## src/rtl/bus_dev_endpoint_pkg.sv

```systemverilog
// Shared bus definitions: endpoint ID width, broadcast ID and destination extraction.
package bus_dev_endpoint_pkg;
  localparam int ID_W      = 8;
  localparam int MAX_PKT_W = 256;
  localparam logic [ID_W-1:0] BCAST_ID = {ID_W{1'b1}};

  // Destination ID sits in the top ID_W bits of a pkt_w-wide packet.
  function automatic logic [ID_W-1:0] dest_id(input logic [MAX_PKT_W-1:0] pkt,
                                              input int unsigned pkt_w);
    logic [MAX_PKT_W-1:0] sh;
    sh = pkt >> (pkt_w - ID_W);
    return sh[ID_W-1:0];
  endfunction
endpackage

```

## src/rtl/bus_dev_endpoint_sync_fifo.sv

```systemverilog
// First-word-fall-through synchronous FIFO with occupancy counter.
// Writes are refused when full even if a read happens in the same cycle.
module sync_fifo #(
  parameter int width = 16,
  parameter int depth = 8
) (
  input  logic                       clk,
  input  logic                       reset,
  input  logic                       wr,
  input  logic [width-1:0]           wdata,
  input  logic                       rd,
  output logic [width-1:0]           rdata,
  output logic [$clog2(depth+1)-1:0] count,
  output logic                       full,
  output logic                       empty
);
  localparam int AW = $clog2(depth);
  localparam int CW = $clog2(depth+1);

  logic [width-1:0] mem [depth];
  logic [AW-1:0]    wr_ptr;
  logic [AW-1:0]    rd_ptr;
  logic             do_wr;
  logic             do_rd;

  assign full  = (count == CW'(depth));
  assign empty = (count == '0);
  assign do_wr = wr && !full;
  assign do_rd = rd && !empty;
  assign rdata = empty ? '0 : mem[rd_ptr];

  always_ff @(posedge clk) begin
    if (do_wr) mem[wr_ptr] <= wdata;
  end

  always_ff @(posedge clk or negedge reset) begin
    if (!reset) begin
      wr_ptr <= '0;
      rd_ptr <= '0;
      count  <= '0;
    end else begin
      if (do_wr) wr_ptr <= wr_ptr + AW'(1);
      if (do_rd) rd_ptr <= rd_ptr + AW'(1);
      case ({do_wr, do_rd})
        2'b10:   count <= count + CW'(1);
        2'b01:   count <= count - CW'(1);
        default: count <= count;
      endcase
    end
  end
endmodule

```

## src/rtl/bus_dev_endpoint.sv

```systemverilog
// Bus endpoint: TX queue toward the arbiter, address-filtered RX queue from it,
// plus overflow/drop/misroute status.
module bus_dev_endpoint
  import bus_dev_endpoint_pkg::*;
#(
  parameter int              pckg_sz   = 16,
  parameter int              depth     = 8,
  parameter logic [ID_W-1:0] id        = '0,
  parameter logic [ID_W-1:0] broadcast = BCAST_ID
) (
  input  logic                       clk,
  input  logic                       reset,
  input  logic                       wr_en,
  input  logic [pckg_sz-1:0]         wr_data,
  output logic                       tx_full,
  output logic                       pndng,
  output logic [pckg_sz-1:0]         D_pop,
  input  logic                       pop,
  input  logic                       push,
  input  logic [pckg_sz-1:0]         D_push,
  input  logic                       rd_en,
  output logic [pckg_sz-1:0]         rd_data,
  output logic                       rx_empty,
  output logic [$clog2(depth+1)-1:0] rx_count,
  output logic                       tx_ovf,
  output logic [7:0]                 rx_drop_cnt,
  output logic [7:0]                 mis_cnt
);
  localparam int CW = $clog2(depth+1);

  logic [CW-1:0]        tx_count;
  logic                 tx_empty;
  logic                 rx_full;
  logic [MAX_PKT_W-1:0] push_ext;
  logic [ID_W-1:0]      push_dest;
  logic                 push_match;
  logic                 rx_wr;

  assign pndng = !tx_empty;

  sync_fifo #(.width(pckg_sz), .depth(depth)) u_tx_fifo (
    .clk   (clk),
    .reset (reset),
    .wr    (wr_en),
    .wdata (wr_data),
    .rd    (pop),
    .rdata (D_pop),
    .count (tx_count),
    .full  (tx_full),
    .empty (tx_empty)
  );

  assign push_ext   = MAX_PKT_W'(D_push);
  assign push_dest  = dest_id(push_ext, pckg_sz);
  assign push_match = (push_dest == id) || (push_dest == broadcast);
  assign rx_wr      = push && push_match;

  sync_fifo #(.width(pckg_sz), .depth(depth)) u_rx_fifo (
    .clk   (clk),
    .reset (reset),
    .wr    (rx_wr),
    .wdata (D_push),
    .rd    (rd_en),
    .rdata (rd_data),
    .count (rx_count),
    .full  (rx_full),
    .empty (rx_empty)
  );

  // A full FIFO refuses writes even when drained in the same cycle.
  always_ff @(posedge clk or negedge reset) begin
    if (!reset) begin
      tx_ovf      <= 1'b0;
      rx_drop_cnt <= '0;
      mis_cnt     <= '0;
    end else begin
      if (wr_en && (tx_count == CW'(depth))) tx_ovf <= 1'b1;
      if (rx_wr && rx_full && (rx_drop_cnt != 8'hFF))
        rx_drop_cnt <= rx_drop_cnt + 8'd1;
      if (push && !push_match && (mis_cnt != 8'hFF))
        mis_cnt <= mis_cnt + 8'd1;
    end
  end
endmodule

```

## config.mk

```make
export PLATFORM = asap7
export DESIGN_NAME = bus_dev_endpoint
export DESIGN_NICKNAME = d
export VERILOG_FILES = /design/src/rtl/bus_dev_endpoint_pkg.sv /design/src/rtl/bus_dev_endpoint_sync_fifo.sv /design/src/rtl/bus_dev_endpoint.sv
export SDC_FILE = /design/constraint.sdc
export NUM_CORES = 1
export LEC_CHECK = 0
export ABC_AREA = 0
export CAP_MARGIN = 20
export CORE_ASPECT_RATIO = 0.75
export CORE_MARGIN = 2
export CORE_UTILIZATION = 40
export CORNER = TC
export DETAILED_ROUTE_END_ITERATION = 10
export DONT_BUFFER_PORTS = 1
export PLACE_DENSITY_LB_ADDON = 0.12
export SETUP_SLACK_MARGIN = 50.0
export SYNTH_ARGS = -nofsm -noshare
export SYNTH_HDL_FRONTEND = slang
export SYNTH_SLANG_ARGS = --single-unit
```

## constraint.sdc

```tcl
# times in ps, capacitances in fF
create_clock -name clk -period 910 [get_ports clk]
set_input_delay 136.5 -clock clk [delete_from_list [all_inputs] [get_ports clk]]
set_output_delay 136.5 -clock clk [all_outputs]
set_load 0.5 [all_outputs]
```

After elaboration in Yosys (flattened, before gate mapping)
Memory sizes are Yosys's and may differ from the RTL's.
Cells that the tools add are included.
{ "word_totals": {"ff_bits": 37, "latchBits": 0, "mem_bits_rw": 256, "romBits": 0, "inputBits": 38, "out_inout_bits": 56, "elab_cells": 59, "memories": 2} }
{ "op_classes": {"addsub": 10, "multipliers": 0, "div_mod_pow": 0, "magnitude_cmp": 0, "n_eq_ne": 9, "shift": 0, "muxes": 8, "n_bitwise": 0, "n_reduce_logical": 21} }
{ "mem_list": {"columns": ["memory", "words", "word_bits", "rd", "rd_ports_with_merged_regs", "wr", "line", "text"], "rows": [
  ["u_rx_fifo.mem", 8, 16, 1, 0, 1, "bus_dev_endpoint_sync_fifo.sv:20", "logic [width-1:0] mem [depth];"],
  ["u_tx_fifo.mem", 8, 16, 1, 0, 1, "bus_dev_endpoint_sync_fifo.sv:20", null]
]} }
{ "op_table": {"columns": ["operator", "count"], "rows": [
  ["16-bit two-way mux", 2],
  ["8-bit by 1-bit adder with 8-bit output (second input constant)", 2],
  ["8-bit != test (second input constant)", 2],
  ["4-bit case mux with 2 select lines", 2],
  ["3-bit by 1-bit adder with 3-bit output (second input constant)", 4],
  ["1-bit logical AND", 10],
  ["4-bit by 1-bit adder with 4-bit output (second input constant)", 2],
  ["4-bit equality test (second input constant)", 2],
  ["8-bit equality test (second input constant)", 1],
  ["4-bit logical NOT", 2],
  ["8-bit logical NOT", 1],
  ["4-bit by 1-bit subtractor with 4-bit output (second input constant)", 2],
  ["1-bit logical NOT", 5],
  ["2-bit by 1-bit equality test with 1-bit output (second input constant)", 2],
  ["2-bit equality test (second input constant)", 2],
  ["1-bit two-way mux", 4],
  ["2-bit nonzero test", 2],
  ["1-bit logical OR", 1]
]} }

Depth between registers and ports, before layout
Gate-level depths: netlist of the first run.
{ "logic_depth": {"ltp_word": 6, "depth_mapped": 13, "ltp_nobuf": 11} }

By module
Synthesis of the first run repeated with hierarchy kept, for this count alone.
{ "hier_totals": {"hier_cells": 1632, "area_unflattened_um2": 206.088} }
{ "modules_own_cells": {"columns": ["module", "n_inst", "cells_each", "area_per_inst_um2", "seq_area_each_um2"], "rows": [
  ["sync_fifo at u_tx_fifo", 1, 809, 97.919, 41.116],
  ["sync_fifo at u_rx_fifo", 1, 725, 93.793, 41.116],
  ["bus_dev_endpoint", 1, 98, 14.376, 6.444]
]} }

Least setup slack after synthesis of the first run
Ideal clock, no wire load.
{ "synth_path": {"path_kind": "input port to flip-flop", "from": "input port D_push[15]", "to": "register u_rx_fifo.count[2]", "setup_time_ps": 18.9, "arrival_time_ps": 464.0, "t_required_ps": 891.1, "slack_ps": 427.0, "cell_stages": 13, "n_path_buf": 3, "path_cell_list": "OR4x1 -> OR2x2 -> BUFx6f -> AO21x2 -> BUFx6f -> BUFx3 -> AND2x2 -> FAx1 -> INVx1 -> OA21x2 -> OA211x2 -> AO21x1 -> XNOR2x2"} }
{ "synth_between": {"elab_chain_cells": 6, "word_cells_on_any_way": 9, "cone_classes": "eq/ne (3); mux (1); reduce/logical (5)"} }
{ "synth_rtl": {"columns": ["item", "line", "text"], "rows": [
  ["from (decl)", "bus_dev_endpoint.sv:20", "input logic [pckg_sz-1:0] D_push,"],
  ["8-bit equality test / 8-bit logical NOT (equally long branches)", "bus_dev_endpoint.sv:55", "assign push_match = (push_dest == id) || (push_dest == broadcast);"],
  ["1-bit logical OR (*)", "bus_dev_endpoint.sv:55", null],
  ["1-bit logical AND (*)", "bus_dev_endpoint.sv:56", "assign rx_wr = push && push_match;"],
  ["1-bit logical AND (*)", "bus_dev_endpoint_sync_fifo.sv:28", "assign do_wr = wr && !full;"],
  ["2-bit by 1-bit equality test with 1-bit output / 2-bit equality test (equally long branches)", "bus_dev_endpoint_sync_fifo.sv:44", "case ({do_wr, do_rd})"],
  ["4-bit case mux with 2 select lines / 2-bit nonzero test (equally long branches)", null, null],
  ["to (signal assigned)", "bus_dev_endpoint_sync_fifo.sv:45", "2'b10: count <= count + CW'(1);"],
  ["to (signal assigned)", "bus_dev_endpoint_sync_fifo.sv:46", "2'b01: count <= count - CW'(1);"],
  ["to (signal assigned)", "bus_dev_endpoint_sync_fifo.sv:47", "default: count <= count;"],
  ["to (decl)", "bus_dev_endpoint_sync_fifo.sv:13", "output logic [$clog2(depth+1)-1:0] count,"]
]} }
Every way passes the cells marked *; elsewhere a longest branch is shown, timed or not.
A chain may end at the register's enable or synchronous reset.

Worst setup path in the final report of the first run
{ "layout_path": {"from": "register u_tx_fifo.rd_ptr[1]", "to": "output port D_pop[8]"} }
{ "layout_between": {"elab_chain_cells": 2} }
{ "layout_rtl": {"columns": ["item", "line", "text"], "rows": [
  ["from (decl)", "bus_dev_endpoint_sync_fifo.sv:22", "logic [AW-1:0] rd_ptr;"],
  ["from (signal assigned)", "bus_dev_endpoint_sync_fifo.sv:43", "if (do_rd) rd_ptr <= rd_ptr + AW'(1);"],
  ["memory read 8 x 16 bit", null, null],
  ["16-bit two-way mux", "bus_dev_endpoint_sync_fifo.sv:30", "assign rdata = empty ? '0 : mem[rd_ptr];"],
  ["to (decl)", "bus_dev_endpoint.sv:17", "output logic [pckg_sz-1:0] D_pop,"]
]} }
Every way passes these cells.

==> results of run 1 <==
[cells in the final DEF, fill, tap and decap left out, drive strengths merged]
cell type and instances:
NAND2 186, TIEHI 37, AO221 2, CKINVDC 1, INV 189, NAND3 2
AND4 46, AO211 3, BUF 34, DFFHQN 256, OA211 133, OAI21 52
OR5 5, DFFASRHQN 37, AOI21 14, AND5 17, NOR2 92, XNOR2 21
OR4 11, OA21 63, AO21 155, AOI221 1, XOR2 1, AND3 61
AND2 15, FA 1, OR2 4, OR3 85
[layer usage]
layer / vias to the layer above / GRT usage, % / wire length (um)
M1: 5153 / - / -
M2: 7526 / 20.8 / 2190
M3: 653 / 12.1 / 1780
M4: 96 / 3.10 / 475
M5: 0 / 1.59 / 154
M6: 0 / 0 / 0
M7: - / 0 / 0
[per-stage QoR]
stage | setup slack [ps] | hold slack, ps | utilization, % | cell area, um2
3_3_place_gp | 346 | 51.7 | 40.4 | 200
2_1_floorplan | 427 | 50.3 | - | 204
4_1_cts | 240 | 21.0 | 41.8 | 208
3_5_place_dp | 335 | 52.3 | 40.4 | 200
5_1_grt | 210 | 18.0 | 41.8 | 208
6_report | 238 | 25.1 | 41.8 | 208
[layout make-up]
type	count	area (um2)
clock buffers	23	6.37
clock inverters	6	0.685
multi-input cells	970	95.8
well taps	178	5.19
repair buffers	11	1.08
flip-flops and latches	293	88.7
inverters	184	8.06
tie cells	37	1.62
fillers	2496	288
[power by group]
part,total (uW),switching [uW],leakage (uW),internal [uW]
clock,287,136,0.0104,151
sequential,666,101,0.0635,565
combinational,659,316,0.0988,342
[flip-flops by register name (all words and copies together), names as in the netlist]
name              cells
u_rx_fifo.mem       128
u_tx_fifo.mem       128
mis_cnt               8
rx_drop_cnt           8
u_rx_fifo.count       4
u_tx_fifo.count       4
u_rx_fifo.rd_ptr      3
u_rx_fifo.wr_ptr      3
u_tx_fifo.rd_ptr      3
u_tx_fifo.wr_ptr      3
tx_ovf                1
[how the worst max path moves through the flow]
stage                        startpoint            endpoint  slack [ps]  cells after the start
detailed placement  u_tx_fifo.rd_ptr[1]           D_pop[12]         335                      4
global placement    u_tx_fifo.rd_ptr[1]           D_pop[12]         346                      4
floorplan                    D_push[15]  u_rx_fifo.count[2]         427                     13
finish              u_tx_fifo.rd_ptr[1]            D_pop[8]         238                      4
CTS                 u_tx_fifo.rd_ptr[1]            D_pop[7]         240                      4
global route        u_tx_fifo.rd_ptr[1]            D_pop[7]         210                      4
[cell families after synthesis]
family	after synthesis	share of synthesized area, %
AO/OA/AOI/OAI	423	22.1
XOR/XNOR	22	1.75
adder cells (fa/ha/maj)	1	0.101
buffers and inverters	304	8.62
flip-flops	293	43.9
other	1	0.0217
AND/OR/NAND/NOR	524	23.5
==> run summary, run 1 <==
mean cell area of the mapped netlist -> 0.129 um2
height of the chip -> 23.5 um
endpoint of the worst-slack reg-to-reg timing path -> u_tx_fifo.mem[7][5]
clock period minus final worst setup slack -> 672 ps
number of pins with negative max-slew slack in the final report -> 49
stage delay of the slowest cell on the critical path -> 152 ps
clock latency at the later pin of the worst-skew pair -> 87 ps
# H-tree levels -> 1
startpoint type of the worst setup path -> flop
clock root cell -> BUFx8
top post-synthesis cells by area -> DFFHQNx1 37%, NAND2x1 8.1%, OA211x2 7.7%, DFFASRHQNx1 6.9%, AO21x1 6.2%
max-cap check violation count -> 0
timing-limited maximum frequency -> 1490 MHz
count leader, synth -> DFFHQNx1
via count of the first global-routing pass -> 11.3k
Worst VDD drop -> 2300 uV
count of nets after finishing -> 1553
overall die width -> 29.9 um
CTS Hold Bufs -> 0
minimum setup slack among reg-to-reg paths -> 469 ps
clock-pin slew on the worst setup and hold paths -> 17 ps
Congestion Overflow GR -> 0
Pleak -> 0.173 uW
number of storage elements in the synthesis netlist -> 293
first-pass GRT wire length -> 6850 um
critical path, cell by cell -> INVx1 -> OA211x2 -> OR3x1 -> AND3x1
floorplan core area -> 496 um2
number of placed instances with taps included -> 1673
post-layout power -> 1610 uW
Diodes inserted -> 0
Final Routed Wirelength -> 4600 um
Post-Syn Area -> 202 um2
detailed router's first-iteration violation count -> 320
synthesis-to-finish area growth -> 2.75%
post-CTS resize count -> 0
post-synthesis instance total -> 1568
Pwr Density -> 7770 mW/mm2
Row Count -> 71
number of remaining DRC errors -> 0
total clock sinks -> 293
setup repair after global routing missed its margin -> false
TritonCTS clock tree -> built
required time at the endpoint of the critical path -> 774 ps
final setup vio count -> 0
endpoint kind of the worst setup timing path -> output port
post-route setup TNS -> 0 ps
dominant synthesized flop cell -> DFFHQNx1
number of detailed-route iterations in the first pass -> 4
clock skew after layout -> 9.15 ps
total global routing track utilization -> 7.58%
number of hold-slack violations in the final timing report -> 0
Synth Warn # -> 1
final standard cell count with taps included and fillers excluded -> 1702
crit-path max FO -> 35
worst slew slack as a fraction of its limit -> -4.45%
total half-perimeter wirelength after legalization and detailed placement -> 3030 um
post-CTS setup repair buffer count -> 0
share of final-layout standard cells stronger than drive strength 1 -> 19.2%
pin slew with the least headroom to its limit -> 334 ps
worst reg2reg path startpoint -> u_tx_fifo.wr_ptr[2]
maximum number of pins on one net before global-route repair -> 132
placer congestion estimate -> 0.551
Reg2Reg Depth -> 3
proportion of synthesized chip area in sequential cells -> 43.9%
Yosys top cell by area -> DFFHQNx1
commonest cells in the netlist -> 256 x DFFHQNx1, 186 x NAND2x1, 183 x INVx1
violated checks -> max-slew violations
maximum clock insertion buffer count -> 3
result of the run -> finished, violations left
buffers and inverters on the worst path -> 1
total die area -> 702 um2
number of library cell types mapped by synthesis -> 34
async set-or-reset flop fraction in the synthesized netlist -> 12.6%
initial core utilization -> 40.7%
family with the most delay on the worst path -> flip-flops
average wire per cell in the routed design -> 2.70 um
type of the worst setup path -> reg -> out
TritonCTS buffer count -> 17
via count -> 13.4k
master of the slowest instance on the critical path -> DFFASRHQNx1
count of antenna-violating nets left after detailed routing -> 0
path type of the worst min-delay path -> in -> async
final worst-path cycle share -> 73.8%
Vias/cell -> 7.89
worst endpoint data arrival time -> 535 ps
Port Buf Inserts -> 0
Yosys top cell area share -> 37.0%
IO Count -> 94
Note: power is estimated with default switching activity, not from simulation.
==> run 2: changes to the inputs <==
==> constraint.sdc (replaced) <==
# times in ps, capacitances in fF
create_clock -name clk -period 597 [get_ports clk]
set_input_delay 89.55 -clock clk [delete_from_list [all_inputs] [get_ports clk]]
set_output_delay 89.55 -clock clk [all_outputs]
set_load 0.5 [all_outputs]
==> run 2 against run 1 <==
The run now ends clean. Clock skew is 0.96 ps higher. Critical endpoint is now rd_data[15]. Critical path depth fell by 1. Final cell count rose by 1.1%. Non-clock buffer count is 16 higher. Via count is 0.24% lower. Die area unchanged.
==> run summary, run 2 (synthesis gave the netlist of run 1 again) <==
result of the run -> complete, no violations
pin slew with the least headroom to its limit -> 282 ps
clock skew after layout -> 10.1 ps
average wire per cell in the routed design -> 2.66 um
number of remaining DRC errors -> 0
crit-path max FO -> 17
endpoint kind of the worst setup timing path -> output port
critical path, cell by cell -> INVx1 -> OR3x1 -> AND3x1
startpoint type of the worst setup path -> flop
via count of the first global-routing pass -> 11.4k
clock-pin slew on the worst setup and hold paths -> 17 ps
timing-limited maximum frequency -> 2050 MHz
maximum clock insertion buffer count -> 3
buffers and inverters on the worst path -> 1
top library cells by usage in the layout, fill and taps aside -> 256 x DFFHQNx1, 186 x NAND2x1, 183 x INVx1
Pleak -> 0.176 uW
floorplan core area -> 496 um2
share of final-layout standard cells stronger than drive strength 1 -> 20.3%
final setup vio count -> 0
post-CTS resize count -> 0
smallest setup slack after layout -> 110 ps
CTS Hold Bufs -> 1
master of the slowest instance on the critical path -> DFFASRHQNx1
total clock sinks -> 293
Port Buf Inserts -> 0
clock root cell -> BUFx8
overall die width -> 29.9 um
Setup WS pre-CTS -> 158 ps
total global routing track utilization -> 7.47%
detailed router's first-iteration violation count -> 354
Diodes inserted -> 0
synthesis-to-finish area growth -> 3.79%
count of antenna-violating nets left after detailed routing -> 0
Top Registers -> u_rx_fifo.mem: 128 flops, u_tx_fifo.mem: 128 flops
TritonCTS clock tree -> built
worst slew slack as a fraction of its limit -> 12.0%
Worst VDD drop -> 4250 uV
via count -> 13.4k
required time at the endpoint of the critical path -> 507 ps
post-CTS setup repair buffer count -> 0
count of nets after finishing -> 1570
IO Count -> 94
leading cell type in the layout, fill and taps excluded -> DFFHQNx1
Congestion Overflow GR -> 0
height of the chip -> 23.5 um
number of pins with negative max-slew slack in the final report -> 0
post-route setup TNS -> 0 ps
placer congestion estimate -> 0.555
setup repair after global routing missed its margin -> false
maximum number of pins on one net before global-route repair -> 132
total half-perimeter wirelength after legalization and detailed placement -> 2960 um
final worst-path cycle share -> 81.6%
clock latency at the later pin of the worst-skew pair -> 90 ps
first-pass GRT wire length -> 6750 um
Pwr Density -> 11900 mW/mm2
TritonCTS buffer count -> 18
post-layout power -> 2500 uW
type of the worst setup path -> reg -> out
clock period minus final worst setup slack -> 487 ps
family with the most delay on the worst path -> flip-flops
number of detailed-route iterations in the first pass -> 4
Vias/cell -> 7.78
# H-tree levels -> 1
max-cap check violation count -> 0
path type of the worst min-delay path -> in -> reg
Row Count -> 71
total die area -> 702 um2
stage delay of the slowest cell on the critical path -> 114 ps
initial core utilization -> 40.7%
Final Routed Wirelength -> 4590 um
worst endpoint data arrival time -> 398 ps
number of hold-slack violations in the final timing report -> 0
## run 2: cell count changes in the layout (fill, tap and decap cells not counted)
cell,change
BUFx2,+12
CKINVDCx5p33,-1
BUFx4f,-1
BUFx3,+8
BUFx16f,+2
INVx1,-1
CKINVDCx12,+1
INVx5,-1
BUFx10,+2
BUFx8,-1
BUFx6f,-1
## run 2: metal layers
metal	GRT usage [%]	routed length, um
M2	20.6	2200
M3	11.8	1770
M4	2.86	452
M5	1.72	164
M6	0	0
M7	0	0
## run 2: area by class of cell
class / count / area, um2
tie: 37 / 1.62
clock inverter: 4 / 0.598
multi-input combinational: 970 / 95.8
tap: 178 / 5.19
sequential: 293 / 88.7
fill: 2497 / 286
clock buffer: 28 / 7.22
timing repair buffer: 27 / 2.42
inverter: 184 / 8.06
## run 2: final timing paths
check                                     start              endpoint  slack [ps]  cells past startpoint
max reg2reg                  u_tx_fifo.count[0]   u_tx_fifo.mem[3][9]         172                      5
max                         u_rx_fifo.rd_ptr[2]           rd_data[15]         110                      3
min                                  wr_data[9]   u_tx_fifo.mem[2][9]           5                      1
min in group asynchronous                 reset                tx_ovf          27                      1
max in group asynchronous                 reset            mis_cnt[7]         521                      1
min reg2reg                u_rx_fifo.mem[1][14]  u_rx_fifo.mem[1][14]          52                      1
## run 2: stage by stage
step | cells | hold WS, ps | util (%) | area [um2]
after floorplan | 1604 | 50.3 | - | 204
after global placement | 1681 | 51.9 | 40.6 | 201
after detailed placement | 1681 | 52.4 | 40.6 | 201
after CTS | 1714 | 0.697 | 42.2 | 209
after global routing | 1721 | 0.0271 | 42.3 | 210
final | 1721 | 4.53 | 42.3 | 210
## run 2: power breakdown
part / internal (uW) / switching (uW)
Sequential: 862 / 126
Combinational: 525 / 516
Clock: 257 / 216
Total: 1640 / 858
==> run 3: changes to the inputs <==
==> constraint.sdc (replaced) <==
# times in ps, capacitances in fF
create_clock -name clk -period 500 [get_ports clk]
set_input_delay 75 -clock clk [delete_from_list [all_inputs] [get_ports clk]]
set_output_delay 75 -clock clk [all_outputs]
set_load 0.5 [all_outputs]
==> run 3 against run 2 <==
Global-route usage is 0.48 points higher. Sequential power is 20% higher. Sequential share of layout area is 1.1 points lower. Register-to-register slack worse by 39 ps. Design area is 2.8% higher. Wire length is 7.4% higher. Power is 22% higher. Non-clock buffer count is 54 higher. Critical endpoint is now D_pop[5].
==> run summary, run 3 (synthesis gave the netlist of run 1 again) <==
via count -> 13.8k
synthesis-to-finish area growth -> 6.66%
number of remaining DRC errors -> 0
area taken by flip-flops and latches -> 88.7 um2
max-cap check violation count -> 0
area of the multi-input gates -> 96.9 um2
startpoint type of the worst setup path -> flop
Final Routed Wirelength -> 4930 um
Post-Route Utilization -> 43.4%
average wire per cell in the routed design -> 2.78 um
Pleak -> 0.183 uW
worst reg2reg path startpoint -> u_rx_fifo.count[2]
Congestion Overflow GR -> 0
clock latency at the later pin of the worst-skew pair -> 88 ps
count of nets after finishing -> 1624
# H-tree levels -> 1
post-route setup TNS -> 0 ps
Worst VDD drop -> 3740 uV
smallest setup slack after layout -> 48.5 ps
required time at the endpoint of the critical path -> 425 ps
leading cell type in the layout, fill and taps excluded -> DFFHQNx1
clock-pin slew on the worst setup and hold paths -> 17 ps
path type of the worst min-delay path -> in -> reg
clock root cell -> BUFx8
first-pass GRT wire length -> 7140 um
worst endpoint data arrival time -> 377 ps
total half-perimeter wirelength after legalization and detailed placement -> 2980 um
floorplan core area -> 496 um2
Diodes inserted -> 0
total die area -> 702 um2
IO Count -> 94
pin slew with the least headroom to its limit -> 175 ps
Row Count -> 71
maximum clock insertion buffer count -> 3
number of pins with negative max-slew slack in the final report -> 0
clock skew after layout -> 9.35 ps
endpoint kind of the worst setup timing path -> output port
Port Buf Inserts -> 0
share of final-layout standard cells stronger than drive strength 1 -> 24.2%
top library cells by usage in the layout, fill and taps aside -> 256 x DFFHQNx1, 181 x INVx1, 167 x NAND2x1
final setup vio count -> 0
final worst-path cycle share -> 90.3%
TritonCTS clock tree -> built
launching element of the worst setup path -> u_tx_fifo.rd_ptr[0]
count of fill cells added during filler insertion -> 2584
final standard cell count with taps included and fillers excluded -> 1773
type of the worst setup path -> reg -> out
number of detailed-route iterations in the first pass -> 4
worst hold path startpoint -> wr_data[8]
count of antenna-violating nets left after detailed routing -> 0
maximum number of pins on one net before global-route repair -> 115
Pwr Density -> 14200 mW/mm2
height of the chip -> 23.5 um
overall die width -> 29.9 um
via count of the first global-routing pass -> 11.6k
number of hold-slack violations in the final timing report -> 0
placer congestion estimate -> 0.552
setup repair after global routing missed its margin -> true
worst slew slack as a fraction of its limit -> 45.2%
Top Registers -> u_rx_fifo.mem: 128 flops, u_tx_fifo.mem: 128 flops
detailed router's first-iteration violation count -> 284
total global routing track utilization -> 7.95%
timing-limited maximum frequency -> 2210 MHz
result of the run -> complete, no violations
initial core utilization -> 40.7%
worst hold-check slack -> 5.36 ps
TritonCTS buffer count -> 18
Setup WS pre-CTS -> 125 ps
clock period minus final worst setup slack -> 452 ps
total clock sinks -> 293
crit-path max FO -> 48
Vias/cell -> 7.77
number of placed instances with taps included -> 1689
## run 3: changes by cell type in the layout (fill, tap and decap cells not counted), sizes merged
cell     before  now
CKINVDC       1    0
INV         187  186
BUF          55  109
## run 3: repair_timing
action,in CTS,in global routing
hold endpoints to repair,185,7
endpoints found under the setup margin,21,25
hold buffers,44,6
cloned,0,2
pin swaps,0,13
setup buffers,0,2
gates resized for setup,2,27
## run 3: cell type report
| cell class | instances | area share [%] |
|---|---|---|
| tie | 37 | 0.751 |
| timing repair buffer | 81 | 3.49 |
| sequential | 293 | 41.2 |
| clock inverter | 2 | 0.122 |
| multi-input combinational | 970 | 45.0 |
| clock buffer | 28 | 3.30 |
| inverter | 184 | 3.76 |
| tap | 178 | 2.41 |
## run 3: critical path: stages, from the launching register on
cell and delay, ps:
DFFASRHQNx1 76, BUFx24 39, OA211x2 69, OR3x1 30
AND3x1 21
## run 3: final timing paths
check	end	slack, ps	cells after the start
worst min register to register	u_rx_fifo.mem[1][10]	52	1
min in group asynchronous	tx_ovf	14	1
max in group asynchronous	u_rx_fifo.count[1]	441	1
worst max register to register	u_rx_fifo.count[2]	133	11
worst min-delay path	u_tx_fifo.mem[1][8]	5	2
worst max-delay path	D_pop[5]	48	4
## run 3: power by group
part | switching, uW | internal (uW) | leakage (uW)
sequential | 158 | 1030 | 0.0635
clock | 253 | 298 | 0.0113
combinational | 648 | 663 | 0.108
total | 1060 | 1990 | 0.183
## run 3: per-stage QoR
stage | power (uW) | area [um2]
after floorplan | 2300 | 204
after global placement | 2450 | 202
after detailed placement | 2450 | 202
after CTS | 3010 | 213
after global routing | 3160 | 215
final | 3050 | 215
## run 3: layer usage
layer / routed length [um] / vias to the layer above / GRT usage [%] / part of all wire (%)
M1: - / 5295 / - / -
M2: 2370 / 7753 / 22.3 / 48
M3: 1930 / 639 / 12.8 / 39
M4: 493 / 88 / 2.93 / 10
M5: 135 / 0 / 1.34 / 2.7
M6: 0 / 0 / 0 / 0
M7: 0 / - / 0 / 0
